**src/rtl/elm_pkg.sv**
```systemverilog
// Shared definitions for the ELM P-sample sequencer: default widths,
// watchdog limits and the sequencer state encoding.
package elm_pkg;

    localparam int IDX_W_DEF   = 9;
    localparam int TMO_W_DEF   = 8;
    localparam int TMO_MAX_DEF = 200;

    typedef enum logic [2:0] {
        ST_IDLE  = 3'd0,
        ST_CLR   = 3'd1,
        ST_START = 3'd2,
        ST_WAIT  = 3'd3,
        ST_WRITE = 3'd4,
        ST_ADV   = 3'd5,
        ST_FIN   = 3'd6
    } seq_state_e;

    // Every state other than IDLE belongs to an active pass.
    function automatic logic state_is_busy(input seq_state_e s);
        return (s != ST_IDLE);
    endfunction

endpackage

```
**src/rtl/elm_wait_timer.sv**
```systemverilog
// Clear/enable up-counter with a terminal-count flag, used as the
// calc_done watchdog. The owner clears it before the count can wrap.
module elm_wait_timer #(
    parameter int W  = 8,
    parameter int TC = 199
) (
    input  logic clk,
    input  logic rst,
    input  logic clr,
    input  logic en,
    output logic tc
);

    logic [W-1:0] count_r;

    // Count while enabled; a clear takes priority over counting.
    always_ff @(posedge clk or posedge rst) begin
        if (rst) begin
            count_r <= '0;
        end else if (clr) begin
            count_r <= '0;
        end else if (en) begin
            count_r <= count_r + {{(W-1){1'b0}}, 1'b1};
        end else begin
            count_r <= count_r;
        end
    end

    assign tc = (count_r == W'(TC));

endmodule

```
**src/rtl/elm_p_sequencer.sv**
```systemverilog
// Control side of the P-sample index counter: for every sample it starts
// the hidden-layer compute unit, waits for its done pulse, writes the
// result at P_index and advances the counter until stop is seen.
module elm_p_sequencer
    import elm_pkg::*;
#(
    parameter int IDX_W   = IDX_W_DEF,
    parameter int TMO_W   = TMO_W_DEF,
    parameter int TMO_MAX = TMO_MAX_DEF
) (
    input  logic             clk,
    input  logic             rst,
    input  logic             go,
    input  logic             abort,
    input  logic [IDX_W-1:0] P_index,
    input  logic             stop,
    output logic             en_P,
    output logic             rst_P,
    output logic             calc_start,
    input  logic             calc_done,
    output logic             wr_en,
    output logic [IDX_W-1:0] wr_addr,
    output logic             busy,
    output logic             done,
    output logic             err
);

    seq_state_e       state_r;
    logic [IDX_W-1:0] wr_addr_r;
    logic             err_r;
    logic             wd_clr_s;
    logic             wd_en_s;
    logic             wd_tc_s;

    // The watchdog restarts on every START and only advances in WAIT.
    assign wd_clr_s = (state_r == ST_START);
    assign wd_en_s  = (state_r == ST_WAIT);

    elm_wait_timer #(
        .W  (TMO_W),
        .TC (TMO_MAX - 1)
    ) u_wd (
        .clk (clk),
        .rst (rst),
        .clr (wd_clr_s),
        .en  (wd_en_s),
        .tc  (wd_tc_s)
    );

    // Sequencer state, captured write address and sticky timeout flag.
    // Abort outranks calc_done, stop and the watchdog in any active state.
    always_ff @(posedge clk or posedge rst) begin
        if (rst) begin
            state_r   <= ST_IDLE;
            wr_addr_r <= '0;
            err_r     <= 1'b0;
        end else if (abort && state_is_busy(state_r)) begin
            state_r <= ST_IDLE;
        end else begin
            case (state_r)
                ST_IDLE: begin
                    if (go) begin
                        state_r <= ST_CLR;
                        err_r   <= 1'b0;
                    end else begin
                        state_r <= ST_IDLE;
                    end
                end
                ST_CLR:   state_r <= ST_START;
                ST_START: state_r <= ST_WAIT;
                ST_WAIT: begin
                    if (calc_done) begin
                        state_r   <= ST_WRITE;
                        wr_addr_r <= P_index;
                    end else if (wd_tc_s) begin
                        state_r <= ST_IDLE;
                        err_r   <= 1'b1;
                    end else begin
                        state_r <= ST_WAIT;
                    end
                end
                ST_WRITE: state_r <= stop ? ST_FIN : ST_ADV;
                ST_ADV:   state_r <= ST_START;
                ST_FIN:   state_r <= ST_IDLE;
                default:  state_r <= ST_IDLE;
            endcase
        end
    end

    // Moore output decode from the registered state.
    always_comb begin
        en_P       = 1'b0;
        rst_P      = 1'b0;
        calc_start = 1'b0;
        wr_en      = 1'b0;
        done       = 1'b0;
        case (state_r)
            ST_CLR:   rst_P      = 1'b1;
            ST_START: calc_start = 1'b1;
            ST_WRITE: wr_en      = 1'b1;
            ST_ADV:   en_P       = 1'b1;
            ST_FIN: begin
                done  = 1'b1;
                rst_P = 1'b1;
            end
            default: begin
                en_P = 1'b0;
            end
        endcase
    end

    assign busy    = state_is_busy(state_r);
    assign wr_addr = wr_addr_r;
    assign err     = err_r;

endmodule

```
**config.mk**
```make
export PLATFORM = ihp-sg13g2
export DESIGN_NAME = elm_p_sequencer
export DESIGN_NICKNAME = d
export VERILOG_FILES = /design/src/rtl/elm_pkg.sv /design/src/rtl/elm_wait_timer.sv /design/src/rtl/elm_p_sequencer.sv
export SDC_FILE = /design/constraint.sdc
export NUM_CORES = 1
export LEC_CHECK = 0
export BUFFER_PORTS_ARGS = -buffer_cell sg13g2_buf_2
export CAP_MARGIN = 20
export CORE_ASPECT_RATIO = 1.1
export CORE_UTILIZATION = 40
export DETAILED_ROUTE_END_ITERATION = 7
export PLACE_DENSITY = 0.65
export SLEW_MARGIN = 20
export SYNTH_ARGS = -nofsm -noshare
export SYNTH_HDL_FRONTEND = slang
export SYNTH_HIERARCHICAL = 1
export SYNTH_SLANG_ARGS = --single-unit
```
**constraint.sdc**
```tcl
create_clock -name clk -period 1.3 [get_ports clk]
set_input_delay 0.39 -clock clk [delete_from_list [all_inputs] [get_ports clk]]
set_output_delay 0.39 -clock clk [all_outputs]
set_load 0.005 [all_outputs]
```
==> summary.txt, run 1 <==
vias in the first global route -> 764
GR Util All Layers -> 4.447%
pins over their fanout limit -> 0
post-DR vias/cell -> 5.368
initial antenna violation count -> 0
Synth-to-Final Area Change -> 18.27%
total negative slack -> 0 ns
fin crit period -> 1.207 ns
Final Skew -> 0.01177 ns
# hold bufs at CTS -> 0
crit start category -> flip-flop
Num CTS Buffers -> 5
Max Clk Rate -> 828.4 MHz
Final setup viols -> 0
mux share of post-synthesis cell area -> 8.938%
CTS H-tree lvls -> 2
syn_area_per_cell -> 19.03 sq um
Routed Antenna Nets -> 0
Post-CTS Resized -> 0
P_int -> 1.431 mW
CTS root buf -> buf_2
Layout Utilization -> 49.75%
area share of and/or/nand/nor cells after synthesis -> 20.36%
Final HPWL DP -> 2493 um
IO Pins -> 31
Inserted Diodes -> 0
post-synth design cell area -> 1827 sq um
drt first pass iters -> 4
first-pass GRT wire length -> 4867 um
CP Capture Type -> output port
Clk network pwr share -> 11.8%
XOR/XNOR share of the synthesized area -> 6.356%
hold slack -> 0.3046 ns
status -> completed
Yosys reg bits -> 21
initial core utilization -> 42.06%
Seq/Total Area, Yosys -> 56.31%
library cells used by synthesis -> 23
Worst VDD drop -> 2.963 mV
Initial DRC Count -> 34
worst-skew pair later-pin latency -> 0.20 ns
routed len/inst -> 22.84 um
Hold Fails Final Rpt -> 0
standard-cell rows -> 18
unrepaired setup endpoints after global routing -> false
critical path class -> flip-flop to output port
CP Max Fanout -> 6
Relative slew margins -> 91.39%
tap cells -> 0
Syn. warnings -> 4
drt drc -> 0
leakage -> 145.3 nW
NetSw -> 401.5 uW
final WL -> 3106 um
die width -> 99.44 um
Synth area leaders -> dfrbpq_1 (56%), mux2_1 (8.9%), nor2_1 (5.2%), xnor2_1 (3.2%), xor2_1 (3.2%)
Setup Buffers After CTS -> 0
main flop type after synthesis -> dfrbpq_1
worst-margin pin slew -> 0.2159 ns
GR Overflow Total -> 0
required time worst endpoint -> 0.91 ns
Final #Nets -> 150
CTS tree -> done
fraction of layout cells with a size suffix above 1 -> 29.41%
Logic pwr share -> 23.0%
largest area contributor in the netlist -> dfrbpq_1
CTS clk-pin slew, worst paths -> 0.07 ns
switching share of total power -> 21.91%
Hold Crit Class -> flip-flop to flip-flop
final cycle utilization of the critical path -> 92.86%
via total after detailed routing -> 730
Die Area -> 10530 sq um
CTS sink cnt -> 21
main combinational cell family by area after synthesis -> simple AND/OR/NAND/NOR gates
Max Cap Violations -> 0
compound-cell area share of the yosys netlist -> 3.573%
area share of the largest cell type after synthesis -> 56.31%
Flop pwr share -> 65.2%
GPL Wtd Cong -> 0.4355
worst endpoint data arrival time -> 0.82 ns
P per Cell Area -> 848.1 nW/um^2
Core ar. -> 4344 sq um
syn_nets -> 111
max-slew violation count -> 0
largest net degree at the start of global routing -> 9
Max Root-Sink Buffers -> 2
Cells after Synth -> 96
Port Buffers -> 30
Chip Height -> 105.9 um
## cell usage in the layout (no fill, tap or decap)
master    Yosys  routed
xnor2_1       4       4
nand4_1       2       2
nor2_1       13      13
or2_1         2       2
nor2b_1       2       2
and4_1        1       1
dfrbpq_2      0       1
nand2b_1      1       1
nor2b_2       2       2
buf_4         1       1
o21ai_1       4       4
inv_1         8      11
dfrbpq_1     21      20
nor4_2        1       1
a21oi_1       2       2
a22oi_1       1       1
nor3_1        3       3
and3_1        1       1
nand3_1       5       5
buf_1         0       3
buf_2         0      35
mux2_1        9       9
and2_1        3       3
xor2_1        4       4
nand2_1       5       5
## per-layer routing
metal,GRT usage [%],wire (um),vias to the layer above
Metal1,-,-,414
Metal4,0,11,0
Metal3,7.004,1365,5
Metal5,0,0,-
Metal2,11.27,1730,311
## Yosys cell counts (2+ instances only)
library cell and instances:
or2_1 2, a21oi_1 2, mux2_1 9, nor3_1 3, nand2_1 5, and2_1 3
o21ai_1 4, nor2b_1 2, xor2_1 4, nand3_1 5, inv_1 8, nor2b_2 2
xnor2_1 4, dfrbpq_1 21, nand4_1 2, nor2_1 13
## final cells by class
cell class | count | area [sq um]
Fill cell | 263 | 2183
Sequential cell | 21 | 1031
Multi-Input combinational cell | 65 | 716.7
Timing Repair Buffer | 34 | 308.4
Clock buffer | 5 | 45.36
Inverter | 8 | 43.55
Clock inverter | 3 | 16.33
## per-stage QoR
stage / cells / total power, mW / setup slack, ns / area (sq um)
3_5_place_dp: 128 / 1.633 / 0.1881 / 2097
2_1_floorplan: 96 / 1.449 / 0.3201 / 1827
3_3_place_gp: 128 / 1.618 / 0.2181 / 2097
4_1_cts: 136 / 1.853 / 0.01824 / 2159
5_1_grt: 136 / 1.934 / 0.002810 / 2161
6_report: 136 / 1.833 / 0.09286 / 2161
## cells by family (layout without fill, tap and decap cells)
group	after synthesis	after routing
AND/OR/NAND/NOR	41	41
AO/OA/AOI/OAI	7	7
flip-flops	21	21
multiplexers	9	9
buffers and inverters	10	50
XOR/XNOR	8	8
## critical path, cell delays in order (launching register included)
cell and delay (ns):
dfrbpq_2 0.23, nor2b_1 0.13, and2_1 0.12, or2_1 0.08, buf_2 0.07
## registers in the layout, summed over array words and instances, names as in the netlist
name	count
u_wd/count_r	8
wr_addr	9
err	1
state_r	3
## final timing paths
path                       cells after the start         endpoint        from  slack, ns
max                                            4            rst_P  state_r[1]       0.09
min                                            2              err         err       0.30
max reg2reg                                    6  u_wd/count_r[7]  state_r[0]       0.20
min reg2reg                                    2              err         err       0.30
max in group asynchronous                      3       wr_addr[4]         rst       0.61
min in group asynchronous                      2       state_r[1]         rst       0.47
## power groups by stage
stage | clock [mW] | sequential, mW | combinational, mW
finish | 0.217 | 1.19 | 0.421
global placement | 0 | 1.21 | 0.412
CTS | 0.230 | 1.19 | 0.429
floorplan | 0 | 1.19 | 0.259
global route | 0.256 | 1.21 | 0.465
detailed placement | 0 | 1.21 | 0.424
No activity file was read; power rests on OpenSTA's default activity.
==> inputs of run 2 (changes only) <==
--- a/config.mk
+++ b/config.mk
@@ -11,6 +11,7 @@
 export CORE_UTILIZATION = 40
 export DETAILED_ROUTE_END_ITERATION = 7
 export PLACE_DENSITY = 0.65
+export REMOVE_ABC_BUFFERS = 1
 export SLEW_MARGIN = 20
 export SYNTH_ARGS = -nofsm -noshare
 export SYNTH_HDL_FRONTEND = slang
==> run 2 against run 1 <==
  * Critical path depth did not move
  * Final area increased by 1.5%
  * Sequential power about the same
  * Global-route usage down 0.12 points
  * Sequential share of layout area shrank 0.63 points
==> summary.txt, run 2 (same netlist as run 1, synthesis figures left out) <==
hold slack -> 0.3135 ns
crit start category -> flip-flop
P_int -> 1.451 mW
Num CTS Buffers -> 5
Final HPWL DP -> 2458 um
CTS root buf -> buf_2
Crit path max-delay family -> simple AND/OR/NAND/NOR gates
first-pass GRT wire length -> 4737 um
largest net degree at the start of global routing -> 9
Hold Fails Final Rpt -> 0
final WL -> 3143 um
Clk network pwr share -> 11.9%
initial antenna violation count -> 0
vias in the first global route -> 801
critical path's slowest cell -> dfrbpq_2
max-slew violation count -> 0
Flop pwr share -> 64.2%
fill cell count -> 261
worst-margin pin slew -> 0.2190 ns
max FFs per register -> 9
Hold Crit Class -> flip-flop to flip-flop
Slowest Stage Delay on Critical Path -> 0.23 ns
fraction of layout cells with a size suffix above 1 -> 32.61%
CP Capture Type -> output port
CTS tree -> done
Max Root-Sink Buffers -> 2
CP cell instances -> nor2b_2 > and2_1 > or2_1 > buf_2
leakage -> 142.6 nW
final cycle utilization of the critical path -> 91.62%
GR Util All Layers -> 4.324%
worst slack, placed -> 0.1636 ns
Worst VDD drop -> 5.183 mV
final worst setup slack -> 0.1090 ns
Core ar. -> 4344 sq um
total negative slack -> 0 ns
fin crit period -> 1.191 ns
IO Pins -> 31
NetSw -> 413.6 uW
worst endpoint data arrival time -> 0.80 ns
tap cells -> 0
critical path class -> flip-flop to output port
commonest non-fill, non-tap cell in the layout -> buf_2
Final #Nets -> 152
required time worst endpoint -> 0.91 ns
# hold bufs at CTS -> 0
die width -> 99.44 um
most frequent cells in the layout -> buf_2 (35), dfrbpq_1 (19), nor2_1 (12), inv_1 (11), mux2_1 (9)
Synth-to-Final Area Change -> 20.06%
via total after detailed routing -> 727
Final Skew -> 0.008052 ns
pins over their fanout limit -> 0
CTS H-tree lvls -> 2
initial core utilization -> 42.06%
unrepaired setup endpoints after global routing -> false
CP Max Fanout -> 6
Placed Area -> 2097 sq um
drt drc -> 0
Die Area -> 10530 sq um
GR Overflow Total -> 0
Max Clk Rate -> 839.6 MHz
total power draw -> 1.865 mW
status -> completed
Logic pwr share -> 23.9%
Chip Height -> 105.9 um
post-DR vias/cell -> 5.268
worst-skew pair later-pin latency -> 0.20 ns
Critical path buffers and inverters -> 1
Initial DRC Count -> 30
Port Buffers -> 30
Final setup viols -> 0
Max Cap Violations -> 0
CTS clk-pin slew, worst paths -> 0.07 ns
switching share of total power -> 22.18%
Inserted Diodes -> 0
drt first pass iters -> 4
Relative slew margins -> 91.26%
Routed Antenna Nets -> 0
standard-cell rows -> 18
CTS sink cnt -> 21
GPL Wtd Cong -> 0.4508
post-route design area -> 2194 sq um
routed len/inst -> 22.78 um
P per Cell Area -> 850.0 nW/um^2
[run 2: final timing paths]
path / startpoint / to / slack (ns) / cells after the start
setup / recovery: state_r[1] / rst_P / 0.11 / 4
hold / removal: err / err / 0.31 / 2
setup reg to reg: state_r[0] / u_wd/count_r[5] / 0.17 / 6
hold reg to reg: err / err / 0.31 / 2
max in group asynchronous: rst / wr_addr[5] / 0.56 / 3
min in group asynchronous: rst / state_r[1] / 0.57 / 2
[run 2: final cells by class]
class	count	area (sq um)	area share (%)
inverter	8	43.55	1.985
sequential	21	1032	47.06
multi-input combinational	65	725.8	33.09
clock inverter	3	16.33	0.7444
clock buffer	5	45.36	2.068
timing repair buffer	36	330.2	15.05
[run 2: power groups by stage]
stage	Sequential [mW]	Combinational (mW)	Clock, mW
after floorplan	1.19	0.231	0
after global placement	1.21	0.415	0
after detailed placement	1.21	0.424	0
after CTS	1.19	0.431	0.228
after global routing	1.21	0.500	0.257
final	1.20	0.445	0.222
[run 2: stage by stage]
stage,std cells,utilization (%)
after floorplan,94,-
after global placement,127,48.29
after detailed placement,127,48.29
after CTS,135,49.75
after global routing,138,50.50
final,138,50.50
[run 2: worst reg2reg max path, delay by kind of cell, from the launching register on]
family	cells	stage delay (ns)
XOR/XNOR	1	0.12
flip-flops	1	0.27
AND/OR/NAND/NOR	5	0.62
[run 2: metal layers]
metal	track usage [%]	up-vias	routed length (um)
Metal2	11.50	307	1863
Metal1	-	416	-
Metal3	6.394	4	1270
Metal5	0	-	0
Metal4	0	0	9
[run 2: timing repair]
item | in CTS | in global routing
pin swaps | 0 | 1
setup buffers | 0 | 3
gates resized for setup | 1 | 4
setup endpoints to repair | 1 | 3
gates cloned | 0 | 0
==> inputs of run 3 (changes only) <==
--- a/config.mk
+++ b/config.mk
@@ -8,9 +8,9 @@
 export BUFFER_PORTS_ARGS = -buffer_cell sg13g2_buf_2
 export CAP_MARGIN = 20
 export CORE_ASPECT_RATIO = 1.1
-export CORE_UTILIZATION = 40
+export CORE_UTILIZATION = 34
 export DETAILED_ROUTE_END_ITERATION = 7
-export PLACE_DENSITY = 0.65
+export PLACE_DENSITY = 0.57
 export REMOVE_ABC_BUFFERS = 1
 export SLEW_MARGIN = 20
 export SYNTH_ARGS = -nofsm -noshare
==> run 3 against run 2 <==
  * Critical path depth did not move
  * Largest cell class unchanged
  * Clock power up 36%
  * Highest routed layer unchanged
  * Total power is 2.8% higher
  * Flip-flop and latch count is the same
  * Setup slack got worse by 0.027 ns
  * Count of clock-buffer cells in the layout did not move
  * Die area increased by 11%
==> summary.txt, run 3 (same netlist as run 1, synthesis figures left out) <==
crit start category -> flip-flop
tap cells -> 0
max FFs per register -> 9
pins over their fanout limit -> 0
most frequent cells in the layout -> buf_2 (31), dfrbpq_1 (21), nor2_1 (13), inv_1 (11), mux2_1 (9)
GR Util All Layers -> 4.101%
Chip Height -> 111.9 um
Final Skew -> 0.007864 ns
critical path depth -> 4
worst endpoint data arrival time -> 0.83 ns
CTS sink cnt -> 21
final cycle utilization of the critical path -> 93.73%
Num CTS Buffers -> 5
max-slew violation count -> 0
GR Overflow Total -> 0
first-pass GRT wire length -> 5083 um
die width -> 104.9 um
Routed Antenna Nets -> 0
Core ar. -> 4999 sq um
Placed Area -> 2092 sq um
commonest non-fill, non-tap cell in the layout -> buf_2
Max Root-Sink Buffers -> 2
Hold Crit Class -> flip-flop to flip-flop
routed len/inst -> 23.77 um
Die Area -> 11740 sq um
required time worst endpoint -> 0.91 ns
CTS tree -> done
status -> completed
post-route design area -> 2183 sq um
Initial DRC Count -> 39
worst-margin pin slew -> 0.2292 ns
unrepaired setup endpoints after global routing -> false
total power draw -> 1.916 mW
critical path class -> flip-flop to output port
Final setup viols -> 0
post-DR vias/cell -> 5.607
standard-cell rows -> 19
Hold Crit Depth -> 2
critical path's slowest cell -> dfrbpq_1
CTS H-tree lvls -> 2
CP Max Fanout -> 6
initial core utilization -> 36.55%
Inserted Diodes -> 0
Hold Fails Final Rpt -> 0
IO Pins -> 31
leakage -> 182.9 nW
CTS root buf -> buf_4
Worst VDD drop -> 2.883 mV
Synth-to-Final Area Change -> 19.46%
GPL Wtd Cong -> 0.4462
CP Capture Type -> output port
initial antenna violation count -> 0
CTS clk-pin slew, worst paths -> 0.04 ns
worst-skew pair later-pin latency -> 0.19 ns
CP cell instances -> nor2b_1 > and2_1 > or2_1 > buf_2
Slowest Stage Delay on Critical Path -> 0.23 ns
fin crit period -> 1.218 ns
via total after detailed routing -> 757
Crit path max-delay family -> simple AND/OR/NAND/NOR gates
total negative slack -> 0 ns
Relative slew margins -> 90.86%
vias in the first global route -> 794
Final HPWL DP -> 2519 um
Reg2Reg Depth -> 6
Critical path buffers and inverters -> 1
# hold bufs at CTS -> 0
Max Cap Violations -> 0
final WL -> 3209 um
Max Clk Rate -> 820.7 MHz
fraction of layout cells with a size suffix above 1 -> 30.37%
drt first pass iters -> 4
Port Buffers -> 30
largest net degree at the start of global routing -> 9
Final #Nets -> 149
drt drc -> 0
P per Cell Area -> 877.8 nW/um^2
run 3: metrics by stage:
step | cells | hold slack [ns] | setup WS (ns) | util (%)
floorplan | 94 | 0.2709 | 0.1742 | -
global placement | 127 | 0.2780 | 0.2122 | 41.85
detailed placement | 127 | 0.2975 | 0.1737 | 41.85
CTS | 135 | 0.3099 | 0.03049 | 43.63
global route | 135 | 0.3239 | 0.007370 | 43.67
finish | 135 | 0.3120 | 0.08152 | 43.67
run 3: layout make-up:
type	instances	area, sq um
Clock buffer	5	72.58
Multi-Input combinational cell	65	718.5
Fill cell	326	2816
Clock inverter	3	16.33
Timing Repair Buffer	33	303.0
Inverter	8	43.55
Sequential cell	21	1029
run 3: worst min-delay path, delay by kind of cell (launching register included):
| kind | cells | cell delay, ns |
|---|---|---|
| flops | 1 | 0.19 |
| compound gates | 1 | 0.05 |
| buf+inv | 1 | 0.03 |
run 3: timing repair:
action,in CTS,in global routing
setup buffers,0,0
resized for setup,0,1
endpoints found under the setup margin,0,1
endpoints found under the hold margin,0,0
run 3: path summary, 6_finish.rpt:
path	start	to	slack, ns
min in group asynchronous	rst	wr_addr[5]	0.52
max reg2reg	state_r[0]	u_wd/count_r[7]	0.22
max in group asynchronous	rst	wr_addr[4]	0.57
max	state_r[1]	rst_P	0.08
min reg2reg	err	err	0.31
min	err	err	0.31
run 3: layer usage:
layer	up-vias	wire (um)	GRT usage (%)
Metal2	342	1648	10.48
Metal3	5	1550	6.406
Metal5	-	0	0
Metal4	0	9	0
Metal1	410	-	-
run 3: where the power goes:
part / switching, mW / internal [mW] / total (mW)
clock network: 0.153 / 0.149 / 0.302
registers: 0.0811 / 1.11 / 1.19
logic: 0.182 / 0.240 / 0.422
total: 0.416 / 1.50 / 1.92
